Note: the PDK is modified. The flow below ran on ASAP7 with modified .lib files, in which the cells' delays, pin capacitances and power were randomly rescaled. The results are therefore not those of the original ASAP7. The other PDK files (.lef, .gds, wire RC) are unchanged.

## src/rtl/lcd_controller.sv

```systemverilog
// rtl/lcd_controller.sv - HD44780 4-bit character-write driver with power-on init sequencer
// Steps 0-11 form the init list, steps 12-15 one character write (address byte, data byte).
module lcd_controller #(
  parameter int T_POWERUP = 750000,
  parameter int T_INIT1   = 205000,
  parameter int T_INIT2   = 5000,
  parameter int T_CMD     = 2000,
  parameter int T_CLEAR   = 82000,
  parameter int T_NIB_GAP = 50,
  parameter int T_E_SETUP = 2,
  parameter int T_E_HIGH  = 12
) (
  input  logic       clk,
  input  logic       reset,
  input  logic       writeEnable,
  input  logic [4:0] location,
  input  logic [7:0] data,
  output logic [3:0] SF_D,
  output logic       LCD_E,
  output logic       LCD_RS,
  output logic       LCD_RW,
  output logic       busy
);

  localparam int CW = $clog2(T_POWERUP + T_INIT1 + T_INIT2 + T_CMD + T_CLEAR +
                             T_NIB_GAP + T_E_SETUP + T_E_HIGH + 1);

  typedef enum logic [2:0] {
    ST_POWERUP,
    ST_SETUP,
    ST_EHIGH,
    ST_WAIT,
    ST_IDLE
  } state_t;

  state_t        state_q, state_d;
  logic [CW-1:0] cnt_q, cnt_d, limit;
  logic          done;
  logic [3:0]    step_q, step_d;
  logic [4:0]    loc_q, loc_d;
  logic [7:0]    dat_q, dat_d;
  logic [3:0]    sf_d_q, sf_d_d;
  logic          rs_q, rs_d;

  // Returns {rs, nibble} for a sequencer step.
  function automatic logic [4:0] nibble_for(input logic [3:0] step, input logic [4:0] loc,
                                            input logic [7:0] dat);
    logic [7:0] addr;
    addr = {1'b1, loc[4], 2'b00, loc[3:0]};
    case (step)
      4'd0, 4'd1, 4'd2: nibble_for = {1'b0, 4'h3};
      4'd3, 4'd4:       nibble_for = {1'b0, 4'h2};
      4'd5:             nibble_for = {1'b0, 4'h8};
      4'd6, 4'd8, 4'd10: nibble_for = {1'b0, 4'h0};
      4'd7:             nibble_for = {1'b0, 4'h6};
      4'd9:             nibble_for = {1'b0, 4'hC};
      4'd11:            nibble_for = {1'b0, 4'h1};
      4'd12:            nibble_for = {1'b0, addr[7:4]};
      4'd13:            nibble_for = {1'b0, addr[3:0]};
      4'd14:            nibble_for = {1'b1, dat[7:4]};
      default:          nibble_for = {1'b1, dat[3:0]};
    endcase
  endfunction

  // Wait that follows the strobe of a given step.
  function automatic logic [CW-1:0] wait_for(input logic [3:0] step);
    case (step)
      4'd0:                                   wait_for = CW'(T_INIT1);
      4'd1:                                   wait_for = CW'(T_INIT2);
      4'd11:                                  wait_for = CW'(T_CLEAR);
      4'd4, 4'd6, 4'd8, 4'd10, 4'd12, 4'd14: wait_for = CW'(T_NIB_GAP);
      default:                                wait_for = CW'(T_CMD);
    endcase
  endfunction

  always_ff @(posedge clk) begin
    if (reset) begin
      state_q <= ST_POWERUP;
      cnt_q   <= '0;
      step_q  <= '0;
      loc_q   <= '0;
      dat_q   <= '0;
      sf_d_q  <= '0;
      rs_q    <= 1'b0;
    end else begin
      state_q <= state_d;
      cnt_q   <= cnt_d;
      step_q  <= step_d;
      loc_q   <= loc_d;
      dat_q   <= dat_d;
      sf_d_q  <= sf_d_d;
      rs_q    <= rs_d;
    end
  end

  always_comb begin
    limit = '0;
    case (state_q)
      ST_POWERUP: limit = CW'(T_POWERUP);
      ST_SETUP:   limit = CW'(T_E_SETUP);
      ST_EHIGH:   limit = CW'(T_E_HIGH);
      ST_WAIT:    limit = wait_for(step_q);
      default:    limit = '0;
    endcase
    done = (cnt_q == limit - 1'b1);
  end

  always_comb begin
    state_d = state_q;
    cnt_d   = cnt_q + 1'b1;
    step_d  = step_q;
    loc_d   = loc_q;
    dat_d   = dat_q;
    sf_d_d  = sf_d_q;
    rs_d    = rs_q;
    case (state_q)
      ST_POWERUP: begin
        if (done) begin
          state_d          = ST_SETUP;
          cnt_d            = '0;
          step_d           = 4'd0;
          {rs_d, sf_d_d}   = nibble_for(4'd0, loc_q, dat_q);
        end
      end
      ST_SETUP: begin
        if (done) begin
          state_d = ST_EHIGH;
          cnt_d   = '0;
        end
      end
      ST_EHIGH: begin
        if (done) begin
          state_d = ST_WAIT;
          cnt_d   = '0;
        end
      end
      ST_WAIT: begin
        if (done) begin
          cnt_d = '0;
          if (step_q == 4'd11 || step_q == 4'd15) begin
            state_d = ST_IDLE;
          end else begin
            state_d        = ST_SETUP;
            step_d         = step_q + 4'd1;
            {rs_d, sf_d_d} = nibble_for(step_q + 4'd1, loc_q, dat_q);
          end
        end
      end
      ST_IDLE: begin
        cnt_d = '0;
        if (writeEnable) begin
          state_d        = ST_SETUP;
          step_d         = 4'd12;
          loc_d          = location;
          dat_d          = data;
          {rs_d, sf_d_d} = nibble_for(4'd12, location, data);
        end
      end
      default: begin
        state_d = ST_POWERUP;
        cnt_d   = '0;
      end
    endcase
  end

  always_comb begin
    SF_D   = sf_d_q;
    LCD_RS = rs_q;
    LCD_E  = (state_q == ST_EHIGH);
    LCD_RW = 1'b0;
    busy   = (state_q != ST_IDLE);
  end

endmodule

```

## config.mk

```make
export PLATFORM = asap7
export DESIGN_NAME = lcd_controller
export DESIGN_NICKNAME = d
export VERILOG_FILES = /design/src/rtl/lcd_controller.sv
export SDC_FILE = /design/constraint.sdc
export NUM_CORES = 1
export LEC_CHECK = 0
export ABC_AREA = 1
export BUFFER_PORTS_ARGS = -buffer_cell BUFx2_ASAP7_75t_R
export CORE_MARGIN = 2
export CORE_UTILIZATION = 36
export CORNER = TC
export CTS_CLUSTER_DIAMETER = 25
export DETAILED_ROUTE_END_ITERATION = 12
export HOLD_SLACK_MARGIN = 3.0
export PLACE_DENSITY = 0.61
export SKIP_LAST_GASP = 1
export SYNTH_ARGS = -nofsm -noshare
export SYNTH_HDL_FRONTEND = slang
export SYNTH_SLANG_ARGS = --single-unit
export TC_NLDM_LIB_FILES = /design/modified/asap7sc7p5t_AO_RVT_TT_nldm_211120.lib /design/modified/asap7sc7p5t_INVBUF_RVT_TT_nldm_220122.lib /design/modified/asap7sc7p5t_OA_RVT_TT_nldm_211120.lib /design/modified/asap7sc7p5t_SIMPLE_RVT_TT_nldm_211120.lib /design/modified/asap7sc7p5t_SEQ_RVT_TT_nldm_220123.lib
```

## constraint.sdc

```tcl
# times in ps, capacitances in fF
create_clock -name clk -period 470 [get_ports clk]
set_input_delay 0 -clock clk [delete_from_list [all_inputs] [get_ports clk]]
set_output_delay 0 -clock clk [all_outputs]
set_load 1 [all_outputs]
```

## asap7_excerpts/config.mk

```make
# Excerpt of asap7/config.mk
# The design's config.mk overrides what is set with ?=.
export DONT_USE_CELLS          = *x1p*_ASAP7* *xp*_ASAP7*
export DONT_USE_CELLS          += SDF* ICG*
export PLACE_DENSITY ?= 0.60
export MIN_ROUTING_LAYER       ?= M2
export MIN_CLK_ROUTING_LAYER   ?= M4
export MAX_ROUTING_LAYER       ?= M7
```

## asap7_excerpts/tech.lef

```lef
# Excerpt of asap7/lef/asap7_tech_1x_201209.lef
LAYER M1
  TYPE ROUTING ;
  DIRECTION VERTICAL ;
  PITCH 0.036 ;
  WIDTH 0.018 ;
END M1
LAYER M2
  TYPE ROUTING ;
  DIRECTION HORIZONTAL ;
  WIDTH 0.018 ;
  PITCH 0.045 0.036 ;
END M2
LAYER M3
  TYPE ROUTING ;
  DIRECTION VERTICAL ;
  PITCH 0.036 ;
  WIDTH 0.018 ;
END M3
LAYER M4
  TYPE ROUTING ;
  DIRECTION HORIZONTAL ;
  PITCH 0.048 ;
  WIDTH 0.024 ;
END M4
LAYER M5
  TYPE ROUTING ;
  DIRECTION VERTICAL ;
  PITCH 0.048 ;
  WIDTH 0.024 ;
END M5
LAYER M6
  TYPE ROUTING ;
  DIRECTION HORIZONTAL ;
  PITCH 0.064 ;
  WIDTH 0.032 ;
END M6
LAYER M7
  TYPE ROUTING ;
  DIRECTION VERTICAL ;
  PITCH 0.064 ;
  WIDTH 0.032 ;
  TYPE ROUTING ;
  DIRECTION VERTICAL ;
END M7
# Excerpt of asap7/lef/asap7sc7p5t_28_R_1x_220121a.lef
SITE asap7sc7p5t
  CLASS CORE ;
  SIZE 0.054 BY 0.270 ;
END asap7sc7p5t
```

## asap7_excerpts/setRC.tcl

```tcl
# Excerpt of asap7/setRC.tcl
# Resistance in kohm and capacitance in fF, per um of wire. Final timing uses extracted values instead.
set_layer_rc -layer M2 -resistance 4.62311E-02 -capacitance 1.84542E-01
set_layer_rc -layer M3 -resistance 3.63251E-02 -capacitance 1.53955E-01
set_layer_rc -layer M4 -resistance 2.03083E-02 -capacitance 1.89434E-01
set_layer_rc -layer M5 -resistance 1.93005E-02 -capacitance 1.71593E-01
set_layer_rc -layer M6 -resistance 1.18619E-02 -capacitance 1.76146E-01
set_layer_rc -layer M7 -resistance 1.25311E-02 -capacitance 1.47030E-01
set_wire_rc -signal -resistance 3.23151E-02 -capacitance 1.73323E-01
set_wire_rc -clock -resistance 5.13971E-02 -capacitance 1.44549E-01
```

## asap7_excerpts/modified/cells.lib

```liberty
/* modified .lib: these are not the original PDK's values */
/* An excerpt, not the whole library; the values are the modified ones that the flow read. It holds,
   for a selection of cell families, the type with the most total area after synthesis of run 1.
   Some cells of the worst setup path after synthesis of run 1 are included. Some of that path's
   arcs have their delay table, with only the index points near the path's slews and loads. Of an
   arc's conditions, only those that set its delay on the path are kept. The other tables are
   samples, cut to their first index points. All files have the units and conditions of the first.
   Other cells, attributes and tables are omitted. */
/* /design/modified/asap7sc7p5t_AO_RVT_TT_nldm_211120.lib (modified) */
library (asap7sc7p5t_AO_RVT_TT_nldm_211120) {
  delay_model : table_lookup;
  capacitive_load_unit (1,ff);
  leakage_power_unit : "1pW";
  time_unit : "1ps";
  voltage_unit : "1V";
  input_threshold_pct_fall : 50;
  input_threshold_pct_rise : 50;
  nom_voltage : 0.7;
  output_threshold_pct_fall : 50;
  output_threshold_pct_rise : 50;
  slew_lower_threshold_pct_fall : 10;
  slew_lower_threshold_pct_rise : 10;
  slew_upper_threshold_pct_fall : 90;
  slew_upper_threshold_pct_rise : 90;
  lu_table_template (delay_template_7x7_x1) {
    variable_1 : input_net_transition;
    variable_2 : total_output_net_capacitance;
  }
  cell (AO21x1_ASAP7_75t_R) {
    area : 0.08748;
    leakage_power () {
      value : 116.48;
    }
    pin (Y) {
      direction : output;
      function : "(A1 * A2) + (B)";
      max_capacitance : 46.08;
      timing () {
        related_pin : "A1";
        timing_sense : positive_unate;
        timing_type : combinational;
        cell_rise (delay_template_7x7_x1) {
          index_1 ("5, 10, 20");
          index_2 ("0.72, 1.44, 2.88");
          values ( \
            "18.5114, 22.1447, 28.7467", \
            "19.7414, 23.3729, 29.9689", \
            "22.0008, 25.6362, 32.2456" \
          );
        }
      }
    }
    pin (A1) {
      direction : input;
      capacitance : 0.606067;
    }
    pin (A2) {
      direction : input;
      capacitance : 0.621322;
    }
    pin (B) {
      direction : input;
      capacitance : 0.622103;
    }
  }
}
/* /design/modified/asap7sc7p5t_INVBUF_RVT_TT_nldm_220122.lib (modified) */
library (asap7sc7p5t_INVBUF_RVT_TT_nldm_211120) {
  lu_table_template (delay_template_7x7_x1) {
    variable_1 : input_net_transition;
    variable_2 : total_output_net_capacitance;
  }
  cell (BUFx2_ASAP7_75t_R) {
    area : 0.0729;
    leakage_power () {
      value : 170.532;
    }
    pin (Y) {
      direction : output;
      function : "A";
      max_capacitance : 92.16;
    }
    pin (A) {
      direction : input;
      capacitance : 0.512908;
    }
  }
  cell (BUFx6f_ASAP7_75t_R) {
    area : 0.1458;
    pin (Y) {
      direction : output;
      function : "A";
      max_capacitance : 184.32;
      timing () {
        related_pin : "A";
        timing_sense : positive_unate;
        timing_type : combinational;
        cell_fall (delay_template_7x7_x1) {
          index_1 ("10, 20, 40");
          index_2 ("11.52, 23.04");
          values ( \
            "18.0147, 23.1231", \
            "20.7075, 25.8037", \
            "25.4608, 30.5987" \
          );
        }
      }
    }
    pin (A) {
      direction : input;
      capacitance : 1.15476;
    }
  }
  cell (INVx1_ASAP7_75t_R) {
    area : 0.04374;
    leakage_power () {
      value : 54.2283;
    }
    pin (Y) {
      direction : output;
      function : "!A";
      max_capacitance : 46.08;
    }
    pin (A) {
      direction : input;
      capacitance : 0.650924;
    }
  }
  cell (INVx4_ASAP7_75t_R) {
    area : 0.08748;
    pin (Y) {
      direction : output;
      function : "!A";
      max_capacitance : 184.32;
      timing () {
        related_pin : "A";
        timing_sense : negative_unate;
        timing_type : combinational;
        cell_fall (delay_template_7x7_x1) {
          index_1 ("10, 20");
          index_2 ("2.88, 5.76");
          values ( \
            "8.13307, 10.92", \
            "10.6562, 14.3672" \
          );
        }
      }
    }
    pin (A) {
      direction : input;
      capacitance : 2.45327;
    }
  }
}
/* /design/modified/asap7sc7p5t_OA_RVT_TT_nldm_211120.lib (modified) */
library (asap7sc7p5t_OA_RVT_TT_nldm_211120) {
  lu_table_template (delay_template_7x7_x1) {
    variable_1 : input_net_transition;
    variable_2 : total_output_net_capacitance;
  }
  cell (OA211x2_ASAP7_75t_R) {
    area : 0.11664;
    leakage_power () {
      value : 171.122;
    }
    pin (Y) {
      direction : output;
      function : "(A1 * B * C) + (A2 * B * C)";
      max_capacitance : 92.16;
    }
    pin (A1) {
      direction : input;
      capacitance : 0.522258;
    }
    pin (A2) {
      direction : input;
      capacitance : 0.553092;
    }
    pin (B) {
      direction : input;
      capacitance : 0.421379;
    }
    pin (C) {
      direction : input;
      capacitance : 0.432766;
    }
  }
  cell (OAI21x1_ASAP7_75t_R) {
    area : 0.11664;
    pin (Y) {
      direction : output;
      function : "(!A1 * !A2) + (!B)";
      max_capacitance : 46.08;
      timing () {
        related_pin : "A2";
        timing_sense : negative_unate;
        timing_type : combinational;
        cell_rise (delay_template_7x7_x1) {
          index_1 ("10, 20");
          index_2 ("11.52, 23.04");
          values ( \
            "59.558, 108.947", \
            "62.4981, 112.057" \
          );
        }
      }
    }
    pin (A1) {
      direction : input;
      capacitance : 1.19027;
    }
    pin (A2) {
      direction : input;
      capacitance : 1.01917;
    }
    pin (B) {
      direction : input;
      capacitance : 1.33824;
    }
  }
}
/* /design/modified/asap7sc7p5t_SIMPLE_RVT_TT_nldm_211120.lib (modified) */
library (asap7sc7p5t_SIMPLE_RVT_TT_nldm_211120) {
  lu_table_template (delay_template_7x7_x1) {
    variable_1 : input_net_transition;
    variable_2 : total_output_net_capacitance;
  }
  power_lut_template (power_template_7x7_x1) {
    variable_1 : input_transition_time;
    variable_2 : total_output_net_capacitance;
  }
  cell (AND3x1_ASAP7_75t_R) {
    area : 0.08748;
    leakage_power () {
      value : 119.904;
    }
    pin (Y) {
      direction : output;
      function : "(A * B * C)";
      max_capacitance : 46.08;
      timing () {
        related_pin : "A";
        timing_sense : positive_unate;
        timing_type : combinational;
        cell_rise (delay_template_7x7_x1) {
          index_1 ("5, 10");
          index_2 ("0.72, 1.44");
          values ( \
            "17.3035, 20.2916", \
            "18.3272, 21.3527" \
          );
        }
      }
    }
    pin (A) {
      direction : input;
      capacitance : 0.636935;
    }
    pin (B) {
      direction : input;
      capacitance : 0.597256;
    }
    pin (C) {
      direction : input;
      capacitance : 0.596473;
    }
  }
  cell (NAND2x1_ASAP7_75t_R) {
    area : 0.08748;
    leakage_power () {
      value : 87.5861;
    }
    pin (Y) {
      direction : output;
      function : "(!A) + (!B)";
      max_capacitance : 46.08;
      timing () {
        related_pin : "B";
        timing_sense : negative_unate;
        timing_type : combinational;
        cell_rise (delay_template_7x7_x1) {
          index_1 ("5, 10, 20");
          index_2 ("0.72, 1.44");
          values ( \
            "6.14587, 8.3823", \
            "7.41826, 9.61308", \
            "9.71513, 12.2493" \
          );
        }
      }
      internal_power () {
        related_pin : "B";
        rise_power (power_template_7x7_x1) {
          index_1 ("5, 10, 20");
          index_2 ("0.72, 1.44, 2.88");
          values ( \
            "0.316049, 0.328621, 0.338804", \
            "0.303615, 0.313465, 0.324859", \
            "0.291315, 0.29881, 0.310163" \
          );
        }
      }
    }
    pin (A) {
      direction : input;
      capacitance : 1.03969;
    }
    pin (B) {
      direction : input;
      capacitance : 1.03985;
    }
  }
  cell (NOR2x1_ASAP7_75t_R) {
    area : 0.08748;
    leakage_power () {
      value : 91.0897;
    }
    pin (Y) {
      direction : output;
      function : "(!A * !B)";
      max_capacitance : 46.08;
    }
    pin (A) {
      direction : input;
      capacitance : 1.1015;
    }
    pin (B) {
      direction : input;
      capacitance : 1.1189;
    }
  }
  cell (NOR2x2_ASAP7_75t_R) {
    area : 0.1458;
    pin (Y) {
      direction : output;
      function : "(!A * !B)";
      max_capacitance : 92.16;
      timing () {
        related_pin : "B";
        timing_sense : negative_unate;
        timing_type : combinational;
        cell_fall (delay_template_7x7_x1) {
          index_1 ("40, 80");
          index_2 ("2.88, 5.76");
          values ( \
            "22.1105, 29.5039", \
            "29.2816, 39.5179" \
          );
        }
      }
    }
    pin (A) {
      direction : input;
      capacitance : 2.12387;
    }
    pin (B) {
      direction : input;
      capacitance : 2.25591;
    }
  }
  cell (OR3x1_ASAP7_75t_R) {
    area : 0.08748;
    leakage_power () {
      value : 131.386;
    }
    pin (Y) {
      direction : output;
      function : "(A) + (B) + (C)";
      max_capacitance : 46.08;
      internal_power () {
        related_pin : "C";
        rise_power (power_template_7x7_x1) {
          index_1 ("5, 10");
          index_2 ("0.72, 1.44, 2.88");
          values ( \
            "0.0888705, 0.0925888, 0.0957968", \
            "0.0855939, 0.089243, 0.0930332" \
          );
        }
      }
    }
    pin (A) {
      direction : input;
      capacitance : 0.597424;
    }
    pin (B) {
      direction : input;
      capacitance : 0.558593;
    }
    pin (C) {
      direction : input;
      capacitance : 0.558881;
    }
  }
  cell (OR4x1_ASAP7_75t_R) {
    area : 0.10206;
    pin (Y) {
      direction : output;
      function : "(A) + (B) + (C) + (D)";
      max_capacitance : 46.08;
      timing () {
        related_pin : "D";
        timing_sense : positive_unate;
        timing_type : combinational;
        cell_fall (delay_template_7x7_x1) {
          index_1 ("5, 10, 20");
          index_2 ("1.44, 2.88");
          values ( \
            "29.3363, 34.0875", \
            "30.0548, 34.8053", \
            "31.4122, 36.1622" \
          );
        }
      }
    }
    pin (A) {
      direction : input;
      capacitance : 0.602137;
    }
    pin (B) {
      direction : input;
      capacitance : 0.557374;
    }
    pin (C) {
      direction : input;
      capacitance : 0.553255;
    }
    pin (D) {
      direction : input;
      capacitance : 0.572904;
    }
  }
  cell (TIELOx1_ASAP7_75t_R) {
    area : 0.04374;
    leakage_power () {
      value : 2.74828;
    }
    pin (L) {
      direction : output;
      function : "0";
    }
  }
  cell (XNOR2x1_ASAP7_75t_R) {
    area : 0.17496;
    pin (Y) {
      direction : output;
      function : "(A * B) + (!A * !B)";
      max_capacitance : 46.08;
      timing () {
        related_pin : "B";
        timing_sense : positive_unate;
        timing_type : combinational;
        when : "A";
        cell_fall (delay_template_7x7_x1) {
          index_1 ("5, 10, 20");
          index_2 ("0.72, 1.44");
          values ( \
            "18.0447, 20.5924", \
            "19.9431, 22.4607", \
            "23.6038, 26.1254" \
          );
        }
      }
    }
    pin (A) {
      direction : input;
      capacitance : 1.50436;
    }
    pin (B) {
      direction : input;
      capacitance : 1.50119;
    }
  }
  cell (XOR2x2_ASAP7_75t_R) {
    area : 0.16038;
    leakage_power () {
      value : 236.902;
    }
    pin (Y) {
      direction : output;
      function : "(A * !B) + (!A * B)";
      max_capacitance : 92.16;
    }
    pin (A) {
      direction : input;
      capacitance : 0.911629;
    }
    pin (B) {
      direction : input;
      capacitance : 0.962311;
    }
  }
}
/* /design/modified/asap7sc7p5t_SEQ_RVT_TT_nldm_220123.lib (modified) */
library (asap7sc7p5t_SEQ_RVT_TT_nldm_220123) {
  lu_table_template (delay_template_7x7) {
    variable_1 : input_net_transition;
    variable_2 : total_output_net_capacitance;
  }
  power_lut_template (passive_power_template_7x1) {
    variable_1 : input_transition_time;
  }
  cell (DFFHQNx1_ASAP7_75t_R) {
    area : 0.2916;
    leakage_power () {
      value : 271.09;
    }
    pin (QN) {
      direction : output;
      function : "IQN";
      max_capacitance : 46.08;
      timing () {
        related_pin : "CLK";
        timing_sense : non_unate;
        timing_type : rising_edge;
        cell_rise (delay_template_7x7) {
          index_1 ("5, 10");
          index_2 ("1.44, 2.88");
          values ( \
            "48.653, 56.1132", \
            "50.2803, 57.7421" \
          );
        }
      }
    }
    pin (CLK) {
      direction : input;
      capacitance : 0.507968;
      internal_power () {
        when : "(!D * !QN)";
        fall_power (passive_power_template_7x1) {
          index_1 ("5, 10, 20");
          values ( \
            "0.895186, 0.889832, 0.880629" \
          );
        }
      }
    }
    pin (D) {
      direction : input;
      capacitance : 0.59794;
    }
    ff (IQN,IQNN) {
      clocked_on : "CLK";
      next_state : "!D";
    }
  }
}
```

Results with the modified .lib:
* The excerpt's cells in the synthesized netlist of run 1 *
cells by type
  cell type                      count  area (um^2)
  DFFHQNx1                       56     16.330
  NAND2x1                        101    8.835
  OR3x1                          30     2.624
  AND3x1                         29     2.537
  INVx1                          51     2.231
  OA211x2                        14     1.633
  NOR2x1                         15     1.312
  XOR2x2                         7      1.123
  OR4x1                          10     1.021
  AO21x1                         11     0.962
  BUFx2                          11     0.802
  BUFx6f                         4      0.583
  OAI21x1                        5      0.583
  INVx4                          4      0.350
  NOR2x2                         2      0.292
  XNOR2x1                        1      0.175
  TIELOx1                        1      0.044
  types not in the excerpt (19)  97     13.341
  total                          449    54.777

* Cell delays on the worst setup path before layout of run 1 *
OpenSTA, ideal clock, no wires.

start of the path
  path type = reg2reg
  launch clock arrival = 0.0 ps

arc by arc
  cell type  timing arc  edges       slew at the input (ps)  fanout  load (fF)  cell delay (ps)  output arrival (ps)
  DFFHQNx1   CLK->QN     rise->rise  0.0                     1       2.25       51.2             51.2
  BUFx12f    A->Y        rise->rise  29.8                    8       12.54      19.5             70.7
  INVx4      A->Y        rise->fall  11.6                    5       2.88       8.5              79.2
  OR4x1      A->Y        fall->fall  8.7                     4       3.61       33.0             112.2
  NAND3x1    B->Y        fall->rise  24.0                    5       5.43       27.9             140.1
  NOR2x2     B->Y        rise->fall  44.2                    4       5.62       30.2             170.3
  NAND3x1    B->Y        fall->rise  32.9                    3       3.12       23.5             193.8
  NAND2x1    A->Y        rise->fall  30.3                    1       1.50       10.9             204.7
  XNOR2x1    B->Y        fall->fall  11.3                    1       0.57       19.9             224.6
  OR4x1      D->Y        fall->fall  13.6                    2       2.04       32.5             257.1
  OAI21x1    A2->Y       fall->rise  16.7                    9       11.56      61.7             318.8
  NAND2x2    B->Y        rise->fall  116.7                   4       4.27       21.1             339.9
  BUFx6f     A->Y        fall->fall  27.0                    10      11.56      22.4             362.3
  NAND2x2    B->Y        fall->rise  13.8                    1       2.77       10.5             372.8
  NAND3x2    A->Y        rise->fall  20.4                    4       5.34       12.8             385.7
  NAND2x1    A->Y        fall->rise  25.4                    3       2.88       19.4             405.1
  NAND3x1    C->Y        rise->fall  25.0                    1       1.04       9.9              415.0
  NAND2x1    B->Y        fall->rise  12.0                    1       0.60       7.5              422.5

end of the path
  data arrival time = 422.5 ps
  data required time = 452.1 ps
  path slack = 29.6 ps

Results with the modified .lib:
==> results.tsv, run 1 <==
stage	metric	value	unit
grt	grt_max_degree	27	
route	antenna_left	0	
critical_path	reg2reg_depth	18	
route	num_vias	3743	
timing	fin_ws	18.4	ps
power_and_ir_drop	switching_power	57.0	uW
logic_synthesis	synthAdderAreaFrac	0	%
timing	finalCritPeriodShare	96.1	%
status	outcome	complete, no violations	
min_path	hold_end	SF_D[1]	
place	dpl_worst_slack	20.3	ps
route	via_per_inst	6.31	
logic_synthesis	synth_top_area_share	29.8	%
place	dp.cells	554	
grt	use_m4	1.66	%
logic_synthesis	ys_top_cells_by_count	101 x NAND2x1, 56 x DFFHQNx1, 51 x INVx1, 30 x OR3x1	
critical_path	cpLargestDelayFamily	simple AND/OR/NAND/NOR gates	
logic_synthesis	synth-compound-area-share	9.42	%
logic_synthesis	synthArstFlopShare	0	%
job	drv_cap	0	
critical_path	arrival	487	ps
grt	grt_use_m2	9.27	%
timing	tightest_slew	248	ps
critical_path	critPathMaxStageDelay	63	ps
logic_synthesis	synth_area_leaders	DFFHQNx1 30%, NAND2x1 16%, NAND3x1 8.5%	
grt	busiest_layer	M3	
cts	cts_sinks	56	
logic_synthesis	synth_flop_cell	DFFHQNx1	
grt	m3_usage	10.2	%
cts	cts_made_buffers	5	
critical_path	crit_path_end_kind	flop	
cts	cts_max_level	2	
logic_synthesis	syn_inst	449	
cts	clock_path_buffers	2	
power_and_ir_drop	seqPwrFrac	68.5	%
timing	clock.fmax	2210	MHz
critical_path	reg2reg_slack	18	ps
critical_path	crit_slowest_cell	DFFHQNx1	
floorplan	die_y	16.3	um
cells_and_area	multi_input_area	33.9	um^2
cells_and_area	drive_gt1_share	29.0	%
cells_and_area	antenna_cells	0	
timing	final_max_slew_viol_count	0	
critical_path	r2r-start	state_q[1]	
route	dr.pass1.iters	4	
logic_synthesis	yosysSeqAreaShare	29.8	%
logic_synthesis	synth_seq_cells	56	
route	totalWireLength	977	um
timing	min_period	452	ps
min_path	hold_start	reset	
floorplan	core_area	149	um^2
power_and_ir_drop	sw_frac_of_total	17.7	%
power_and_ir_drop	pwr-share-clk	27.0	%
grt	gr-total-overflow	0	
timing	setup_viol	0	
logic_synthesis	yosys.area_share.simple	48.9	%
floorplan	start_util	36.8	%
cts	cts-resized-gates	0	
power_and_ir_drop	internal_power	264	uW
cts	cts_root_buf	BUFx4	
timing	finalHoldViolations	0	
min_path	hold_path_class	primary input to flop	
power_and_ir_drop	p_per_area	5250	nW/um^2
logic_synthesis	netlist_area	54.8	um^2
logic_synthesis	ys_warn_count	1	
power_and_ir_drop	p_comb_share	4.5	%
logic_synthesis	syn-num-nets	465	
floorplan	die_width	16.3	um
critical_path	cp-start-kind	flop	
logic_synthesis	yosysMostFrequentCell	NAND2x1	
cells_and_area	final_nets	518	
timing	rsz0062_at_grt	false	
route	first_iter_violations	53	
floorplan	ios	24	
timing	slew-limit-headroom	22.6	%
critical_path	crit_path_max_fanout	8	
place	hpwl	771	um
timing	fin_setup_tns	0	ps
floorplan	fp-row-count	45	
grt	grt_usage	4.60	%
floorplan	die-area	267	um^2
cells_and_area	syn_to_final_growth	11.7	%
cells_and_area	finalNonFillerCells	593	
logic_synthesis	yosysUniqueCellTypes	36	
critical_path	critPathBufInv	4	
power_and_ir_drop	power.leakage	0.0650	uW
cts	clkLatencyLatePin	47	ps
timing	holdWs	4.16	ps
cells_and_area	num-fill-cells	754	
logic_synthesis	synth_xor_area_share	3.57	%
cells_and_area	regArea	16.3	um^2
critical_path	critPathKind	flop to flop	
grt	grt_pass1_vias	3628	
grt	grt_pass1_wl	1630	um
critical_path	path_cells	BUFx3 -> INVx4 -> NAND3x1 -> AND2x2 -> NAND3x1 -> NOR2x2 -> NAND3x1 -> NAND2x1 -> XNOR2x1 -> OR4x1 -> OAI21x1 -> BUFx3 -> NAND3x1 -> NAND2x1 -> NAND2x2 -> INVx4 -> NAND2x1 -> NAND2x1	
timing	fin_skew	3.64	ps
logic_synthesis	synth_area_leader_cell	DFFHQNx1	
cts	clk_pin_slew_worst_paths	28	ps
logic_synthesis	synth_area_per_cell	0.122	um^2
place	gp_congestion	0.544	
critical_path	worstPathRequired	506	ps
min_path	hold_depth	5	
logic_synthesis	synth_comb_area_leader	simple AND/OR/NAND/NOR gates	
power_and_ir_drop	ir_drop	1.61	mV
cts	cts_tree	built	
route	drc	0	
place	io_buffer_count	22	
route	post_drt_wl_per_cell	1.65	um
metal layers:
metal,share of wire (%),wire length (um)
M2,39,384
M3,52,512
M4,5.5,54
M5,2.7,26
M6,0,0
M7,0,0
cells in the final DEF (no fill, tap or decap):
cell type	netlist	layout
NAND2x1	101	101
OR3x1	30	30
INVx6	0	1
XOR2x1	1	1
OAI21x1	5	5
AND4x1	4	4
AOI21x1	4	4
INVx2	3	3
AO21x1	11	11
INVx4	4	4
AOI211x1	2	2
OA211x2	14	14
AOI221x1	1	1
AO221x1	1	1
OA21x2	2	2
NOR2x1	15	15
XNOR2x1	1	1
BUFx4	0	5
INVx1	51	51
AND2x2	16	16
AO32x1	3	3
BUFx3	0	9
OR4x1	10	10
OR2x2	6	6
XNOR2x2	3	3
AO22x1	2	2
NAND3x2	4	4
NOR2x2	2	2
AND3x1	29	29
TIELOx1	1	1
AND2x4	2	2
XOR2x2	7	7
BUFx2	11	54
INVx3	1	2
DFFHQNx1	56	56
NAND3x1	29	29
NAND2x2	12	12
cell type report:
type | count | area share, %
multi-input combinational | 317 | 55.5
sequential | 56 | 26.7
timing repair buffer | 62 | 7.60
inverter | 59 | 4.62
tap | 90 | 4.29
clock buffer | 6 | 0.953
clock inverter | 2 | 0.310
tie | 1 | 0.0715
timing repair:
item,4_1_cts,5_1_grt
hold buffers,31,0
setup buffers,0,0
hold endpoints to repair,18,0
per-stage QoR:
stage / power (uW) / utilization [%] / instance area (um^2)
floorplan: 235 / - / 54.8
global placement: 238 / 39.0 / 58.1
detailed placement: 238 / 39.0 / 58.1
CTS: 322 / 41.1 / 61.2
global route: 327 / 41.1 / 61.2
finish: 321 / 41.1 / 61.2
kinds of logic after synthesis:
group / after synthesis
buf+inv: 75
flops: 56
compound gates: 45
other cells: 1
simple gates: 260
xor+xnor: 12
how the worst max path moves through the flow:
stage	from	end	slack, ps	depth (start not counted)
after floorplan	state_q[2]	flop	30	17
after global placement	state_q[2]	flop	26	17
after detailed placement	state_q[2]	flop	20	16
after CTS	state_q[2]	flop	20	16
after global routing	state_q[2]	flop	4	17
final	state_q[1]	flop	18	18
power groups by stage:
| stage | clock, uW | sequential [uW] | combinational, uW |
|---|---|---|---|
| 6_report | 86.8 | 220 | 14.4 |
| 3_5_place_dp | 0 | 230 | 8.50 |
| 3_3_place_gp | 0 | 230 | 8.39 |
| 2_1_floorplan | 0 | 230 | 5.65 |
| 4_1_cts | 87.6 | 220 | 14.3 |
| 5_1_grt | 91.9 | 220 | 14.9 |
worst min-delay path, delay by kind of cell:
kind / cells / cell delay (ps)
compound gates: 1 / 12
buf+inv: 4 / 55
Power figures use the tool's default switching activity.
==> run 2: changes to the inputs <==
--- a/config.mk
+++ b/config.mk
@@ -14,6 +14,7 @@
 export DETAILED_ROUTE_END_ITERATION = 12
 export HOLD_SLACK_MARGIN = 3.0
 export PLACE_DENSITY = 0.61
+export REMOVE_ABC_BUFFERS = 1
 export SKIP_LAST_GASP = 1
 export SYNTH_ARGS = -nofsm -noshare
 export SYNTH_HDL_FRONTEND = slang
Results with the modified .lib:
==> run 2 against run 1 <==
Compared with the run above: critical path depth is 2 lower; die area unchanged; count of clock-buffer cells in the layout is the same; via count is 1.3% lower; clock power fell by 0.7%; design area is 0.17% lower; sequential share of layout area about the same; largest cell class unchanged.
==> results.tsv, run 2 (synthesis results as in run 1) <==
stage	metric	value	unit
critical_path	worstPathRequired	507	ps
grt	grt_pass1_wl	1570	um
timing	fin_skew	4.06	ps
cells_and_area	final_cell_mix	101 x NAND2x1, 56 x DFFHQNx1, 55 x BUFx2	
cts	cts_max_level	2	
place	gp_congestion	0.544	
cts	cts_tree	built	
cts	cts-resized-gates	0	
grt	grt_max_degree	27	
grt	grt_pass1_vias	3454	
power_and_ir_drop	p_comb_share	4.5	%
power_and_ir_drop	seqPwrFrac	68.6	%
cts	clock_path_buffers	2	
route	totalWireLength	957	um
timing	rsz0062_at_grt	false	
timing	min_period	450	ps
timing	finalHoldViolations	0	
status	outcome	complete, no violations	
route	antenna_left	0	
floorplan	die_width	16.3	um
floorplan	die_y	16.3	um
grt	gr-total-overflow	0	
place	dpl_worst_slack	19.5	ps
floorplan	fp-row-count	45	
cells_and_area	drive_gt1_share	28.9	%
critical_path	crit_path_end_kind	flop	
cells_and_area	antenna_cells	0	
cts	cts_root_buf	BUFx4	
power_and_ir_drop	p_per_area	5250	nW/um^2
route	num_vias	3694	
place	io_buffer_count	22	
route	via_per_inst	6.24	
power_and_ir_drop	pwr-share-clk	26.9	%
critical_path	arrival	487	ps
floorplan	start_util	36.8	%
power_and_ir_drop	internal_power	264	uW
timing	clock.fmax	2220	MHz
route	post_drt_wl_per_cell	1.62	um
power_and_ir_drop	sw_frac_of_total	17.6	%
route	dr.pass1.iters	3	
cells_and_area	final_nets	517	
timing	setup_viol	0	
power_and_ir_drop	power.leakage	0.0646	uW
cells_and_area	final_common_cell	NAND2x1	
timing	final_max_slew_viol_count	0	
cells_and_area	syn_to_final_growth	11.5	%
grt	grt_usage	4.45	%
critical_path	cp-start-kind	flop	
timing	tightest_slew	246	ps
job	drv_cap	0	
power_and_ir_drop	switching_power	56.3	uW
route	drc	0	
timing	slew-limit-headroom	23.0	%
floorplan	core_area	149	um^2
cts	cts_sinks	56	
timing	finalCritPeriodShare	95.7	%
cells_and_area	stdcell_area	61.1	um^2
cts	clkLatencyLatePin	47	ps
cts	cts_made_buffers	5	
place	hpwl	754	um
critical_path	critPathKind	flop to flop	
floorplan	die-area	267	um^2
place	dpl_cell_area	58.0	um^2
timing	fin_ws	20.2	ps
min_path	hold_path_class	primary input to flop	
floorplan	ios	24	
timing	fin_setup_tns	0	ps
route	first_iter_violations	85	
critical_path	crit_path_max_fanout	8	
cts	clk_pin_slew_worst_paths	26	ps
power_and_ir_drop	ir_drop	1.47	mV
run 2: cell types whose count changed in the layout (fill, tap and decap cells not counted), sizes merged:
cell / delta
BUF: -1
run 2: worst paths after layout:
check / from / endpoint / slack (ps) / cells past startpoint
hold / removal: location[1] / loc_q[1] / 6 / 4
hold reg to reg: SF_D[3] / SF_D[3] / 58 / 2
setup / recovery: state_q[1] / flop / 20 / 16
setup reg to reg: state_q[1] / flop / 20 / 16
run 2: power groups by stage:
stage	Clock [uW]	Sequential, uW	Combinational [uW]
floorplan	0	230	4.24
global placement	0	230	8.33
detailed placement	0	230	8.38
CTS	86.9	220	14.3
global route	91.7	220	14.9
finish	86.2	220	14.4
run 2: stage by stage:
| stage | utilization [%] | cells | hold slack [ps] | total power, uW |
|---|---|---|---|---|
| 2_1_floorplan | - | 433 | -4.07 | 234 |
| 3_3_place_gp | 38.9 | 552 | 20.6 | 238 |
| 3_5_place_dp | 38.9 | 552 | 21.7 | 238 |
| 4_1_cts | 41.0 | 592 | 5.91 | 321 |
| 5_1_grt | 41.0 | 592 | 4.48 | 327 |
| 6_report | 41.0 | 592 | 6.35 | 321 |
run 2: critical path: stages (launching register included):
cell,delay [ps]
DFFHQNx1,73
BUFx3,27
OR4x1,38
NAND3x1,30
NOR2x2,32
NAND3x1,26
NAND2x1,12
XNOR2x1,21
OR4x1,34
OAI21x1,26
BUFx3,28
NAND3x1,9
NAND2x1,18
NAND2x2,17
INVx4,20
NAND2x1,12
NAND2x1,12
run 2: final cells by class:
class | instances | area, um^2
clock buffers | 6 | 0.583
clock inverters | 2 | 0.190
fillers | 714 | 87.9
inverters | 59 | 2.83
multi-input cells | 317 | 33.9
flip-flops and latches | 56 | 16.3
well taps | 90 | 2.62
tie cells | 1 | 0.0437
repair buffers | 61 | 4.55
run 2: what timing repair did:
action / 4_1_cts / 5_1_grt
endpoints found under the hold margin: 18 / 0
hold buffers: 32 / 0
setup buffers: 0 / 0
run 2: per-layer routing:
| layer | wire length (um) | GRT usage, % | up-vias |
|---|---|---|---|
| M6 | 0 | 0 | 0 |
| M5 | 30 | 1.28 | 0 |
| M7 | 0 | 0 | - |
| M3 | 490 | 9.39 | 122 |
| M2 | 388 | 9.54 | 1985 |
| M1 | - | - | 1560 |
| M4 | 47 | 1.23 | 27 |
